===== config.mk =====
export PLATFORM = ihp-sg13g2
export DESIGN_NAME = dotprod_scheduler_flat
export DESIGN_NICKNAME = d
export VERILOG_FILES = /design/src/rtl/dotprod_scheduler_if.sv /design/src/rtl/dotprod_scheduler.sv /design/src/flat_wrapper.sv
export SDC_FILE = /design/constraint.sdc
export NUM_CORES = 1
export LEC_CHECK = 0
export BUFFER_PORTS_ARGS = -buffer_cell sg13g2_buf_2
export CELL_PAD_IN_SITES_DETAIL_PLACEMENT = 0
export CELL_PAD_IN_SITES_GLOBAL_PLACEMENT = 1
export CORE_UTILIZATION = 40
export CTS_BUF_LIST = sg13g2_buf_16
export DETAILED_ROUTE_END_ITERATION = 10
export GPL_TIMING_DRIVEN = 0
export PLACE_DENSITY = 0.92
export SYNTH_ARGS = -nofsm -noshare
export SYNTH_HDL_FRONTEND = slang
export SYNTH_SLANG_ARGS = --single-unit

===== constraint.sdc =====
create_clock -name clk -period 1.3 [get_ports clk]
set_input_delay 0.065 -clock clk [delete_from_list [all_inputs] [get_ports clk]]
set_output_delay 0.065 -clock clk [all_outputs]
set_load 0.02 [all_outputs]

===== src/rtl/dotprod_scheduler_if.sv =====
// Requester-side handshake between the gate/cell control logic and the shared
// dot_prod scheduler.
interface dotprod_scheduler_if #(
  parameter int NREQ           = 4,
  parameter int LAYER_BITWIDTH = 288
);
  logic [NREQ-1:0]           req;
  logic [NREQ-1:0]           ack;
  logic [NREQ-1:0]           done;
  logic [LAYER_BITWIDTH-1:0] resultData;
  logic                      timeoutErr;

  modport master (output req, input ack, input done, input resultData, input timeoutErr);
  modport slave  (input req, output ack, output done, output resultData, output timeoutErr);
endinterface


===== src/rtl/dotprod_scheduler.sv =====
// Round-robin scheduler sharing one dot_prod engine between NREQ requesters:
// grants, steers the weight bank, restarts the engine and returns its result.
module dotprod_scheduler #(
  parameter  int NREQ           = 4,
  parameter  int NROW           = 16,
  parameter  int QN             = 6,
  parameter  int QM             = 11,
  parameter  int TIMEOUT        = 255,
  localparam int BITWIDTH       = QN + QM + 1,
  localparam int LAYER_BITWIDTH = BITWIDTH * NROW,
  localparam int SEL_BITWIDTH   = $clog2(NREQ)
) (
  input  logic                      clk,
  input  logic                      reset,
  dotprod_scheduler_if.slave        sched,
  output logic                      engReset,
  output logic [SEL_BITWIDTH-1:0]   engSel,
  input  logic                      engDataReady,
  input  logic [LAYER_BITWIDTH-1:0] engOutput,
  output logic                      busy
);

  localparam int CNT_W = $clog2(TIMEOUT + 1);
  localparam logic [NREQ-1:0] ONE = NREQ'(1);

  typedef enum logic [2:0] {IDLE, GRANT, START, RUN, CAPTURE, DONE} state_t;

  state_t                    state;
  logic [SEL_BITWIDTH-1:0]   ptr;
  logic [CNT_W-1:0]          cnt;
  logic [NREQ-1:0]           ack_pulse;
  logic [NREQ-1:0]           done_pulse;
  logic [LAYER_BITWIDTH-1:0] result;
  logic                      timeout_flag;

  logic                      found;
  logic [SEL_BITWIDTH-1:0]   gsel;
  logic [SEL_BITWIDTH-1:0]   idx;

  always_comb begin
    found = 1'b0;
    gsel  = '0;
    idx   = '0;
    for (int unsigned i = 0; i < NREQ; i++) begin
      idx = ptr + SEL_BITWIDTH'(i);
      if (!found && sched.req[idx]) begin
        found = 1'b1;
        gsel  = idx;
      end
    end
  end

  // The winner is sampled in IDLE so the ack pulse is a register that is high
  // during GRANT; requests that vanish before sampling simply keep us in IDLE.
  always_ff @(posedge clk or negedge reset) begin
    if (!reset) begin
      state        <= IDLE;
      ptr          <= '0;
      cnt          <= '0;
      ack_pulse    <= '0;
      done_pulse   <= '0;
      result       <= '0;
      timeout_flag <= 1'b0;
      engReset     <= 1'b1;
      engSel       <= '0;
      busy         <= 1'b0;
    end else begin
      ack_pulse  <= '0;
      done_pulse <= '0;
      case (state)
        IDLE: begin
          if (found) begin
            state        <= GRANT;
            ack_pulse    <= ONE << gsel;
            engSel       <= gsel;
            ptr          <= gsel + SEL_BITWIDTH'(1);
            timeout_flag <= 1'b0;
            busy         <= 1'b1;
          end
        end
        GRANT: state <= START;
        START: begin
          state    <= RUN;
          cnt      <= '0;
          engReset <= 1'b0;
        end
        RUN: begin
          if (engDataReady) begin
            state    <= CAPTURE;
            engReset <= 1'b1;
          end else if (cnt == CNT_W'(TIMEOUT - 1)) begin
            state        <= DONE;
            engReset     <= 1'b1;
            timeout_flag <= 1'b1;
            result       <= '0;
          end else begin
            cnt <= cnt + CNT_W'(1);
          end
        end
        CAPTURE: begin
          result <= engOutput;
          state  <= DONE;
        end
        DONE: begin
          done_pulse <= ONE << engSel;
          state      <= IDLE;
          busy       <= 1'b0;
        end
        default: state <= IDLE;
      endcase
    end
  end

  assign sched.ack        = ack_pulse;
  assign sched.done       = done_pulse;
  assign sched.resultData = result;
  assign sched.timeoutErr = timeout_flag;

endmodule


===== src/flat_wrapper.sv =====
// flat-port wrapper written by rule: the top's interface ports become plain ports
module dotprod_scheduler_flat 
#(
  parameter  int NREQ           = 4,
  parameter  int NROW           = 16,
  parameter  int QN             = 6,
  parameter  int QM             = 11,
  parameter  int TIMEOUT        = 255,
  localparam int BITWIDTH       = QN + QM + 1,
  localparam int LAYER_BITWIDTH = BITWIDTH * NROW,
  localparam int SEL_BITWIDTH   = $clog2(NREQ)
)
  (clk, reset, engReset, engSel, engDataReady, engOutput, busy, sched_req, sched_ack, sched_done, sched_resultData, sched_timeoutErr);
  dotprod_scheduler_if #(.NREQ(NREQ), .LAYER_BITWIDTH((18 * 16))) sched_i ();
  input  logic clk;
  input  logic reset;
  output logic engReset;
  output logic [SEL_BITWIDTH-1:0] engSel;
  input  logic engDataReady;
  input  logic [LAYER_BITWIDTH-1:0] engOutput;
  output logic busy;
  input wire logic [$bits(sched_i.req)-1:0] sched_req;
  output wire logic [$bits(sched_i.ack)-1:0] sched_ack;
  output wire logic [$bits(sched_i.done)-1:0] sched_done;
  output wire logic [$bits(sched_i.resultData)-1:0] sched_resultData;
  output wire logic [$bits(sched_i.timeoutErr)-1:0] sched_timeoutErr;
  assign sched_i.req = sched_req;
  assign sched_ack = sched_i.ack;
  assign sched_done = sched_i.done;
  assign sched_resultData = sched_i.resultData;
  assign sched_timeoutErr = sched_i.timeoutErr;
  dotprod_scheduler #(.NREQ(NREQ), .NROW(NROW), .QN(QN), .QM(QM), .TIMEOUT(TIMEOUT)) u_core (.clk(clk), .reset(reset), .sched(sched_i), .engReset(engReset), .engSel(engSel), .engDataReady(engDataReady), .engOutput(engOutput), .busy(busy));
endmodule

==> key figures, run 1 <==
Layout
  – Number of nets in the final layout: 2,341
  – Count of inserted antenna diode cells: 0
  – Area growth syn-to-layout: 56.6%
  – Fill cell count: 2,591
  – Fraction of final layout cells sized beyond drive strength 1: 39.6%
  – FF+latch area: 15,400 sq um
  – Final core utilization: 63.8%
  – Area of all placed cells without fillers: 37,900 sq um
  – Area of the multi-input gates: 7230 sq um

Timing
  – Pins over their fanout limit: 0
  – Setup repair after global routing missed its margin: yes
  – Max_slew headroom: 88.7%
  – Final critical path time including I/O delays and setup: 1.40 ns
  – Worst clock skew: 0.00766 ns
  – Setup slack after layout: -0.101 ns
  – Timing-limited maximum frequency: 0.714 GHz
  – Worst Tran Pin Value: 0.282 ns
  – Fraction of the cycle the final worst path needs: 108%
  – Finish-stage setup viols: 250
  – Final Hold Fails: 0
  – Final max-slew violation count: 0

Worst setup path
  – Arrival time reported for the critical path endpoint: 1.54 ns
  – Delay contributed by the slowest stage of the critical path: 0.20 ns
  – CP cell instances: nand4_1, nor2_2, and4_1, nor2_2, buf_16, buf_16, buf_16, buf_16, buf_16, a21o_1
  – Crit path max-delay family: simple AND/OR/NAND/NOR gates
  – Most Frequent Cell on Critical Path: sg13g2_buf_16
  – Worst setup path class: reg -> reg
  – CP max stage cell: sg13g2_dfrbpq_2
  – Critical Path End Type: register
  – Crit path buffers/inverters: 5
  – Crit path required time: 1.44 ns
  – Critical Path Source Type: register
  – Critical path peak fanout: 8

Drt
  – Number of vias per cell: 6.01
  – Via count: 12.3k
  – Routed length per placed instance: 37.4 um
  – DRC violations left: 0
  – Iter 0 DRT Violations: 959
  – Post-route ant nets: 0
  – Number of optimization iterations in the first detailed-route pass: 5
  – Wirelength, routed: 76,400 um

Die
  – Area of the die: 79,000 sq um
  – Total number of tap cells: 0
  – Die boundary height: 281 um
  – Core area: 59,500 sq um
  – I/O pins: 596
  – Horiz. Die Dim: 281 um
  – Starting Density: 40.8%
  – Number of placement rows: 64

Yosys
  – Commonest cells in the synthesized netlist: 314 x sg13g2_dfrbpq_1, 292 x sg13g2_a21o_1, 290 x sg13g2_and2_1
  – Average cell area after synthesis: 22.6 sq um
  – Flop and latch count out of synthesis: 314
  – Post-Synthesis Net Count: 1,365
  – Top_reg_cell synth: sg13g2_dfrbpq_1
  – Register area share after synthesis: 63.5%
  – Number of unique standard cell types used by synthesis: 27
  – Top-area cell type share of the netlist area: 63.5%
  – Post-Syn Area: 24,200 sq um
  – Top-count cell post-synth: sg13g2_dfrbpq_1
  – Instance count of the mapped netlist: 1,070
  – Number of synthesis warnings: 1
  – Largest cells by area after synthesis: sg13g2_dfrbpq_1 63%, sg13g2_a21o_1 15%, sg13g2_and2_1 11%
  – Cell taking the most area after synthesis: sg13g2_dfrbpq_1

Clocking
  – Clock root buffer: sg13g2_buf_16
  – Clock buffers created by TritonCTS: 49
  – Clock sink count: 314
  – Clock transition at the registers of the reported paths: 0.03 ns
  – TritonCTS clock tree: built
  – Clock latency on the worst-skew pair: 0.26 ns
  – Buffer depth of the longest clock path: 3
  – Clock H-tree levels: 3

Global route
  – Via count of the first global-routing pass: 12.6k
  – Maximum number of pins on one net before global-route repair: 9
  – Initial antenna violation count: 0
  – GRT Residual Overflow: 0
  – Wire length of the first global-routing pass: 108,000 um
  – Global-route usage over all layers: 12.0%

Power
  – Cell leakage power: 1780 nW
  – Maximum VDD drop: 18.8 mV
  – Ratio of total power to cell area: 1150 nW/um^2

Status
  – Outcome: finished, violations left
  – Violated checks: setup timing

Place
  – Final GP Congestion: 0.631
  – Number of buffers added on ports: 595
  – Post-placement cell area: 30,500 sq um
  – DPL Wire Length: 54,800 um

Worst hold path
  – Min-Delay Path Class: in -> reg

Run
  – Max Cap Viol: 0
==> stage by stage <==
step / cells / TNS, ns / setup WS (ns) / hold WS (ns) / power, mW
5_1_grt: 2045 / -28.37 / -0.161 / 0.000812 / 45.2
3_3_place_gp: 1665 / -854.12 / -2.80 / 0.287 / 32.9
3_5_place_dp: 1786 / -313.94 / -1.48 / 0.289 / 33.4
6_report: 2045 / -15.39 / -0.101 / 0.0305 / 43.8
4_1_cts: 2035 / -32.00 / -0.168 / 0.0000198 / 43.1
2_1_floorplan: 1070 / 0 / 0.0797 / 0.162 / 27.5
==> routing by layer <==
layer	part of all wire, %	global-route usage (%)	wire (um)	vias up
Metal5	0.033	0	25	-
Metal4	4.3	0.427	3250	8
Metal3	42	17.8	31800	445
Metal2	54	31.1	41400	6026
Metal1	-	-	-	5810
==> registers in the layout (all words and copies together) (netlist names) <==
signal / count
u_core.busy: 1
u_core.cnt: 8
u_core.engReset: 1
u_core.engSel: 2
u_core.ptr: 2
u_core.sched.ack: 4
u_core.sched.done: 4
u_core.sched.resultData: 288
u_core.sched.timeoutErr: 1
u_core.state: 3
==> worst paths after layout <==
path | start | to | slack, ns | cells past startpoint
worst max-delay path | u_core.cnt[2]$_DFFE_PN0P_ | u_core.sched.resultData[102]$_DFFE_PN0P_ | -0.10 | 10
worst min-delay path | engOutput[44] | u_core.sched.resultData[44]$_DFFE_PN0P_ | 0.03 | 3
worst max register to register | u_core.cnt[2]$_DFFE_PN0P_ | u_core.sched.resultData[102]$_DFFE_PN0P_ | -0.10 | 10
worst min register to register | u_core.sched.resultData[219]$_DFFE_PN0P_ | u_core.sched.resultData[219]$_DFFE_PN0P_ | 0.31 | 1
max in group asynchronous | reset | u_core.sched.resultData[53]$_DFFE_PN0P_ | 0.22 | 6
min in group asynchronous | reset | u_core.sched.resultData[44]$_DFFE_PN0P_ | 0.21 | 2
==> cells in the final DEF (no fill, tap or decap) <==
cell / netlist / layout
sg13g2_buf_2: 26 / 626
sg13g2_dfrbpq_1: 314 / 308
sg13g2_a21o_1: 292 / 292
sg13g2_and2_1: 290 / 290
sg13g2_dlygate4sd3_1: 0 / 162
sg13g2_buf_16: 22 / 113
sg13g2_buf_1: 12 / 95
sg13g2_buf_8: 6 / 37
sg13g2_buf_4: 8 / 16
sg13g2_inv_1: 14 / 14
sg13g2_nand2_1: 15 / 13
sg13g2_nor2_1: 14 / 11
sg13g2_a22oi_1: 9 / 9
sg13g2_nor2b_1: 6 / 6
sg13g2_o21ai_1: 6 / 6
sg13g2_dfrbpq_2: 0 / 6
sg13g2_mux2_1: 5 / 5
sg13g2_nor3_1: 6 / 5
sg13g2_nor2_2: 2 / 5
sg13g2_nand2b_1: 5 / 4
sg13g2_nor4_1: 4 / 3
sg13g2_a21oi_1: 3 / 3
sg13g2_a221oi_1: 3 / 3
sg13g2_nand2_2: 0 / 2
sg13g2_or4_1: 2 / 2
sg13g2_nand4_1: 2 / 2
sg13g2_nor3_2: 1 / 2
sg13g2_and3_1: 1 / 1
sg13g2_nand2b_2: 0 / 1
sg13g2_and4_1: 1 / 1
sg13g2_nor4_2: 0 / 1
sg13g2_xnor2_1: 1 / 1
==> report_power, final <==
group          switching, mW  internal, mW
logic                   6.97          6.86
clock network           2.92          5.60
registers               1.73          19.7
==> kinds of logic (layout without fill, tap and decap cells) <==
family / after synthesis / in the layout / synth area share [%]
xor gates and xnor gates: 1 / 1 / 0.0599
DFF: 314 / 314 / 63.5
and+or+nand+nor: 349 / 349 / 13.0
buffers and inverters: 88 / 1063 / 6.83
muxes: 5 / 5 / 0.374
AOI/OAI and AO/OA: 313 / 313 / 16.2
==> what timing repair did <==
item | 4_1_cts | 5_1_grt
hold endpoints to repair | 159 | 3
endpoints found under the setup margin | 289 | 288
hold buffers | 159 | 3
pin swaps | 176 | 56
gates resized for setup | 195 | 79
cloned | 0 | 0
setup buffers | 46 | 26
==> worst reg2reg max path: cells and delay by family, from the launching register on <==
kind                   cells  stage delay [ns]
and+or+nand+nor            4             0.54
buffers and inverters      5             0.43
DFF                        1             0.20
AOI/OAI and AO/OA          1             0.12
==> cell type report <==
type	instances	area share, %
plain buffers	64	4.16
repair buffers	935	30.0
inverters	14	0.201
clock buffers	50	5.98
multi-input cells	668	19.1
flip-flops and latches	314	40.6
No activity file was read; power rests on OpenSTA's default activity.
==> run 2, diff against run 1 <==
--- a/config.mk
+++ b/config.mk
@@ -8,6 +8,7 @@
 export BUFFER_PORTS_ARGS = -buffer_cell sg13g2_buf_2
 export CELL_PAD_IN_SITES_DETAIL_PLACEMENT = 0
 export CELL_PAD_IN_SITES_GLOBAL_PLACEMENT = 1
+export CORE_ASPECT_RATIO = 1.1
 export CORE_UTILIZATION = 40
 export CTS_BUF_LIST = sg13g2_buf_16
 export DETAILED_ROUTE_END_ITERATION = 10
==> key figures, run 2 (synthesis results as in run 1) <==
Status
  – Outcome: finished, violations left
  – Violated checks: setup timing

Layout
  – Number of nets in the final layout: 2,404 (+2.7%)
  – Fraction of final layout cells sized beyond drive strength 1: 38.0% (-1.6 points)
  – Count of inserted antenna diode cells: 0 (unchanged)
  – Commonest non-fill, non-tap cell in the layout: sg13g2_buf_2
  – Area growth syn-to-layout: 60.1%
  – Most frequent cells in the layout: 624 x sg13g2_buf_2, 308 x sg13g2_dfrbpq_1, 292 x sg13g2_a21o_1
  – Final core utilization: 65.4% (+1.6 points)
  – Flip-flop count of the largest register after layout: 288 (unchanged)

Worst setup path
  – CP cell instances: nand4_1, nor2_2, and4_1, nor2_2, buf_16, buf_16, buf_16, buf_16, buf_16, a21o_1
  – Critical Path End Type: register
  – Crit path max-delay family: simple AND/OR/NAND/NOR gates
  – Crit path buffers/inverters: 5 (unchanged)
  – Critical Path Source Type: register
  – Critical path peak fanout: 8 (unchanged)
  – Path depth of the worst reg2reg path: 10 (unchanged)
  – Stages on worst setup path: 10 (unchanged)
  – Arrival time reported for the critical path endpoint: 1.52 ns (-0.02 ns)
  – Worst setup path class: reg -> reg
  – Flop-to-flop setup slack: -0.09 ns (about the same)
  – Crit path required time: 1.44 ns (about the same)
  – CP max stage cell: sg13g2_dfrbpq_2
  – Delay contributed by the slowest stage of the critical path: 0.20 ns (about the same)
  – Most Frequent Cell on Critical Path: sg13g2_buf_16

Clocking
  – Clock root buffer: sg13g2_buf_16
  – Clock transition at the registers of the reported paths: 0.03 ns (about the same)
  – Clock sink count: 314 (unchanged)
  – Clock latency on the worst-skew pair: 0.27 ns (about the same)
  – TritonCTS clock tree: built
  – Clock H-tree levels: 3 (unchanged)
  – Buffer depth of the longest clock path: 3 (unchanged)
  – Clock buffers created by TritonCTS: 49 (unchanged)

Drt
  – DRC violations left: 0 (unchanged)
  – Wirelength, routed: 79,600 um (+4.2%)
  – Post-route ant nets: 0 (unchanged)
  – Via count: 12.7k (+3.3%)
  – Routed Metal3 length: 32,600 um (+2.6%)
  – Routed length per placed instance: 37.8 um (+1.1%)
  – Iter 0 DRT Violations: 899 (-6.3%)
  – Number of optimization iterations in the first detailed-route pass: 4 (-1)
  – Number of vias per cell: 6.02 (+0.22%)
  – Routed length on Metal4: 3780 um (+16%)
  – DRT Metal2 WL: 43,200 um (+4.5%)

Timing
  – Final max-slew violation count: 0 (unchanged)
  – Worst clock skew: 0.00786 ns (+0.000196 ns)
  – Pins over their fanout limit: 0 (unchanged)
  – Final Hold Fails: 0 (unchanged)
  – Finish-stage setup viols: 237 (-5.2%)
  – Max_slew headroom: 87.7% (-1.0 points)
  – Timing-limited maximum frequency: 0.720 GHz (+0.93%)
  – Setup repair after global routing missed its margin: yes
  – Setup slack after layout: -0.0881 ns (+0.0129 ns)
  – Final critical path time including I/O delays and setup: 1.39 ns (-0.0129 ns)
  – Worst Tran Pin Value: 0.309 ns (+0.0263 ns)
  – Fraction of the cycle the final worst path needs: 107% (-0.99 points)

Die
  – I/O pins: 596 (unchanged)
  – Total number of tap cells: 0 (unchanged)
  – Starting Density: 40.8% (+0.090 points)
  – Number of placement rows: 67 (+4.7%)
  – Die boundary height: 293 um (+4.3%)
  – Core area: 59,300 sq um (-0.22%)
  – Horiz. Die Dim: 270 um (-4.1%)
  – Area of the die: 79,000 sq um (about the same)

Run
  – Max Cap Viol: 0 (unchanged)

Place
  – Final GP Congestion: 0.639 (+1.3%)
  – Number of buffers added on ports: 595 (unchanged)
  – DPL Wire Length: 55,200 um (+0.59%)

Power
  – Ratio of total power to cell area: 1130 nW/um^2 (-1.8%)
  – Maximum VDD drop: 21.9 mV (+17%)
  – Total design power: 44.0 mW (+0.33%)
  – Cell leakage power: 1740 nW (-2.0%)

Global route
  – Metal3 usage: 18.2% (+0.43 points)
  – Via count of the first global-routing pass: 12.9k (+2.3%)
  – Metal4 usage in global routing: 0.862% (+0.44 points)
  – GRT Residual Overflow: 0 (unchanged)
  – Wire length of the first global-routing pass: 111,000 um (+2.9%)
  – Initial antenna violation count: 0 (unchanged)
  – Metal2 demand-to-capacity share in global routing: 32.4% (+1.3 points)
  – Maximum number of pins on one net before global-route repair: 9 (unchanged)
  – Global-route usage over all layers: 12.5% (+0.50 points)
  – Most Used Layer, Global Route: Metal2

Worst hold path
  – Instance count along the most critical hold path: 3 (unchanged)
  – Min-Delay Path Class: in -> reg
## run 2: path summary, 6_finish.rpt
| path | from | endpoint |
|---|---|---|
| hold / removal | engOutput[178] | u_core.sched.resultData[178]$_DFFE_PN0P_ |
| max in group asynchronous | reset | u_core.sched.resultData[149]$_DFFE_PN0P_ |
| setup reg to reg | u_core.cnt[2]$_DFFE_PN0P_ | u_core.sched.resultData[102]$_DFFE_PN0P_ |
| hold reg to reg | u_core.engReset$_DFFE_PN1P_ | u_core.engReset$_DFFE_PN1P_ |
| setup / recovery | u_core.cnt[2]$_DFFE_PN0P_ | u_core.sched.resultData[102]$_DFFE_PN0P_ |
| min in group asynchronous | reset | u_core.sched.resultData[8]$_DFFE_PN0P_ |
## run 2: per-layer routing
metal / share of wire [%] / vias to the layer above
Metal1: - / 5949
Metal2: 54 / 6291
Metal3: 41 / 450
Metal4: 4.7 / 6
Metal5: 0.045 / -
## run 2: stage by stage
step / setup slack (ns) / std cells / instance area, sq um / setup TNS [ns] / hold slack (ns)
CTS: -0.144 / 2080 / 38000 / -28.44 / 0.0000866
finish: -0.0881 / 2108 / 38800 / -9.11 / 0.0315
floorplan: 0.0797 / 1070 / 24200 / 0 / 0.162
detailed placement: -1.48 / 1784 / 30500 / -311.51 / 0.289
global route: -0.175 / 2108 / 38800 / -32.43 / 0.000292
global placement: -2.87 / 1665 / 29600 / -860.95 / 0.286
## run 2: layout make-up
cell class	count	area, sq um
Inverter	14	76.2
Clock buffer	50	2270
Fill cell	2465	20500
Multi-Input combinational cell	668	7230
Timing Repair Buffer	994	12200
Buffer	68	1670
Sequential cell	314	15400
## run 2: what timing repair did
item	in CTS	in global routing
hold buffers	216	7
endpoints found under the hold margin	216	7
pin swaps	173	47
endpoints found under the setup margin	289	298
gates resized for setup	192	59
setup buffers	33	30
## run 2: worst reg2reg max path: stages, from the launching register on
cell             delay [ns]
sg13g2_dfrbpq_2        0.20
sg13g2_nand4_1         0.15
sg13g2_nor2_2          0.08
sg13g2_and4_1          0.19
sg13g2_nor2_2          0.08
sg13g2_buf_16          0.10
sg13g2_buf_16          0.08
sg13g2_buf_16          0.09
sg13g2_buf_16          0.09
sg13g2_buf_16          0.07
sg13g2_a21o_1          0.13
## run 2: power breakdown
part	switching, mW	internal, mW
sequential	1.77	19.7
combinational	7.06	6.86
clock	2.94	5.60
total	11.8	32.2
==> run 3, diff against run 2 <==
--- a/config.mk
+++ b/config.mk
@@ -6,6 +6,7 @@
 export NUM_CORES = 1
 export LEC_CHECK = 0
 export BUFFER_PORTS_ARGS = -buffer_cell sg13g2_buf_2
+export CAP_MARGIN = 20
 export CELL_PAD_IN_SITES_DETAIL_PLACEMENT = 0
 export CELL_PAD_IN_SITES_GLOBAL_PLACEMENT = 1
 export CORE_ASPECT_RATIO = 1.1
@@ -13,7 +14,7 @@
 export CTS_BUF_LIST = sg13g2_buf_16
 export DETAILED_ROUTE_END_ITERATION = 10
 export GPL_TIMING_DRIVEN = 0
-export PLACE_DENSITY = 0.92
+export PLACE_DENSITY = 0.8
 export SYNTH_ARGS = -nofsm -noshare
 export SYNTH_HDL_FRONTEND = slang
 export SYNTH_SLANG_ARGS = --single-unit
==> key figures, run 3 (synthesis results as in run 1) <==
Worst setup path
  – Critical path peak fanout: 8 (unchanged)
  – Worst flop-to-flop path startpoint: u_core.cnt[1]$_DFFE_PN0P_
  – Crit path required time: 1.44 ns (about the same)
  – Delay contributed by the slowest stage of the critical path: 0.20 ns (about the same)
  – Reg2reg end: u_core.sched.resultData[261]$_DFFE_PN0P_
  – Crit path buffers/inverters: 7 (+2)
  – Critical Path End Type: register
  – Worst setup path class: reg -> reg
  – Arrival time reported for the critical path endpoint: 1.66 ns (+0.14 ns)
  – Most Frequent Cell on Critical Path: sg13g2_buf_8
  – CP cell instances: buf_8, nand4_1, nor2_2, and4_1, nor2_2, buf_16, buf_2, buf_8, buf_8, buf_8, buf_8, a21o_1
  – Crit path max-delay family: buffers and inverters
  – Path depth of the worst reg2reg path: 12 (+2)
  – Flop-to-flop setup slack: -0.22 ns (-0.13 ns)
  – CP max stage cell: sg13g2_and4_1
  – Critical Path Source Type: register

Power
  – Ratio of total power to cell area: 1140 nW/um^2 (+0.30%)
  – Maximum VDD drop: 13.3 mV (-39%)
  – Cell leakage power: 1740 nW (-0.36%)

Drt
  – Via count: 12.1k (-4.9%)
  – Wirelength, routed: 73,700 um (-7.5%)
  – Iter 0 DRT Violations: 762 (-15%)
  – Number of vias per cell: 5.78 (-4.0%)
  – Post-route ant nets: 0 (unchanged)
  – Routed Metal3 length: 32,500 um (-0.23%)
  – Number of optimization iterations in the first detailed-route pass: 5 (+1)
  – Routed length per placed instance: 35.3 um (-6.6%)
  – DRC violations left: 0 (unchanged)
  – DRT Metal2 WL: 39,200 um (-9.2%)
  – Routed length on Metal4: 1890 um (-50%)

Timing
  – Final Hold Fails: 0 (unchanged)
  – Finish-stage setup viols: 276 (+16%)
  – Setup slack after layout: -0.222 ns (-0.134 ns)
  – Setup repair after global routing missed its margin: yes
  – Final max-slew violation count: 0 (unchanged)
  – Max_slew headroom: 87.8% (about the same)
  – Worst clock skew: 0.00630 ns (-0.00156 ns)
  – Final hold slack: 0.0303 ns (-0.00124 ns)
  – Final TNS setup: -35.08 ns (-25.96 ns)
  – Fraction of the cycle the final worst path needs: 117% (+10 points)
  – Timing-limited maximum frequency: 0.657 GHz (-8.8%)
  – Final critical path time including I/O delays and setup: 1.52 ns (+0.134 ns)
  – Worst Tran Pin Value: 0.307 ns (-0.00170 ns)
  – Pins over their fanout limit: 0 (unchanged)

Global route
  – Wire length of the first global-routing pass: 103,000 um (-7.4%)
  – Maximum number of pins on one net before global-route repair: 9 (unchanged)
  – Initial antenna violation count: 0 (unchanged)
  – GRT Residual Overflow: 0 (unchanged)
  – Global-route usage over all layers: 11.5% (-1.0 points)
  – Via count of the first global-routing pass: 12.6k (-2.4%)

Die
  – Core area: 59,300 sq um (unchanged)
  – I/O pins: 596 (unchanged)
  – Area of the die: 79,000 sq um (unchanged)
  – Total number of tap cells: 0 (unchanged)
  – Die boundary height: 293 um (unchanged)
  – Starting Density: 40.8% (unchanged)
  – Number of placement rows: 67 (unchanged)
  – Horiz. Die Dim: 270 um (unchanged)

Clocking
  – Clock buffers created by TritonCTS: 49 (unchanged)
  – Clock H-tree levels: 3 (unchanged)
  – Clock transition at the registers of the reported paths: 0.03 ns (about the same)
  – Clock latency on the worst-skew pair: 0.26 ns (about the same)
  – Buffer depth of the longest clock path: 3 (unchanged)
  – Clock root buffer: sg13g2_buf_16
  – TritonCTS clock tree: built
  – Clock sink count: 314 (unchanged)

Layout
  – Count of inserted antenna diode cells: 0 (unchanged)
  – Most frequent cells in the layout: 626 x sg13g2_buf_2, 310 x sg13g2_dfrbpq_1, 292 x sg13g2_a21o_1
  – Number of nets in the final layout: 2,383 (-0.87%)
  – Area growth syn-to-layout: 57.8%
  – Commonest non-fill, non-tap cell in the layout: sg13g2_buf_2
  – Fraction of final layout cells sized beyond drive strength 1: 38.0% (about the same)
  – Final Non-Filler Cells: 2,087 (-1.0%)
  – Flip-flop count of the largest register after layout: 288 (unchanged)
  – Fill cell count: 2,650 (+7.5%)

Place
  – Number of buffers added on ports: 595 (unchanged)
  – Worst slack, placed: -1.43 ns (+0.0430 ns)
  – Final GP Congestion: 0.614 (-4.0%)
  – Number of cells after detailed placement: 1,791 (+0.39%)
  – DPL Wire Length: 55,000 um (-0.24%)

Status
  – Outcome: finished, violations left
  – Violated checks: setup timing

Run
  – Max Cap Viol: 0 (unchanged)

Worst hold path
  – Instance count along the most critical hold path: 3 (unchanged)
  – Min-Delay Endpoint: u_core.sched.resultData[265]$_DFFE_PN0P_
  – Min-Delay Path Class: in -> reg
  – Worst min-delay path startpoint: engOutput[265]
[run 3: power breakdown]
part | switching [mW] | internal (mW)
registers | 1.60 | 19.7
logic | 6.89 | 6.78
clock network | 2.86 | 5.60
[run 3: final cells by class]
cell class                      instances  area (sq um)  area share [%]
Timing Repair Buffer                  977         11900            31.1
Inverter                               14          76.2           0.199
Multi-Input combinational cell        668          7200            18.8
Sequential cell                       314         15400            40.3
Clock buffer                           50          2270            5.93
Buffer                                 64          1400            3.65
[run 3: stage by stage]
stage	total power [mW]	utilization, %	cell area, sq um
floorplan	27.5	-	24200
global placement	33.0	49.9	29600
detailed placement	33.4	51.5	30500
CTS	43.1	63.6	37700
global route	44.9	64.4	38200
finish	43.5	64.4	38200
[run 3: how the worst max path moves through the flow]
stage / from / to / slack, ns / cells after the start
2_1_floorplan: u_core.cnt[2]$_DFFE_PN0P_ / u_core.sched.resultData[0]$_DFFE_PN0P_ / 0.08 / 9
3_3_place_gp: reset / u_core.sched.resultData[135]$_DFFE_PN0P_ / -2.95 / 1
3_5_place_dp: u_core.state[2]$_DFFE_PN0P_ / u_core.sched.resultData[172]$_DFFE_PN0P_ / -1.43 / 14
4_1_cts: u_core.state[2]$_DFFE_PN0P_ / u_core.sched.resultData[102]$_DFFE_PN0P_ / -0.18 / 12
5_1_grt: u_core.cnt[1]$_DFFE_PN0P_ / u_core.sched.resultData[261]$_DFFE_PN0P_ / -0.25 / 12
6_report: u_core.cnt[1]$_DFFE_PN0P_ / u_core.sched.resultData[261]$_DFFE_PN0P_ / -0.22 / 12
[run 3: timing repair]
| action | 4_1_cts | 5_1_grt |
|---|---|---|
| resized for setup | 194 | 60 |
| hold buffers | 196 | 7 |
| endpoints found under the hold margin | 196 | 7 |
| setup buffers | 32 | 29 |
| setup endpoints to repair | 289 | 284 |
| pin swaps | 187 | 24 |
[run 3: worst min-delay path, cell delays in order]
cell	delay, ns
sg13g2_buf_2	0.06
sg13g2_and2_1	0.06
sg13g2_a21o_1	0.07
[run 3: routing by layer]
| layer | GRT usage, % | vias up | part of all wire, % |
|---|---|---|---|
| Metal3 | 18.2 | 248 | 44 |
| Metal2 | 28.6 | 5923 | 53 |
| Metal4 | 0.196 | 0 | 2.6 |
| Metal5 | 0 | - | 0 |
| Metal1 | - | 5898 | - |
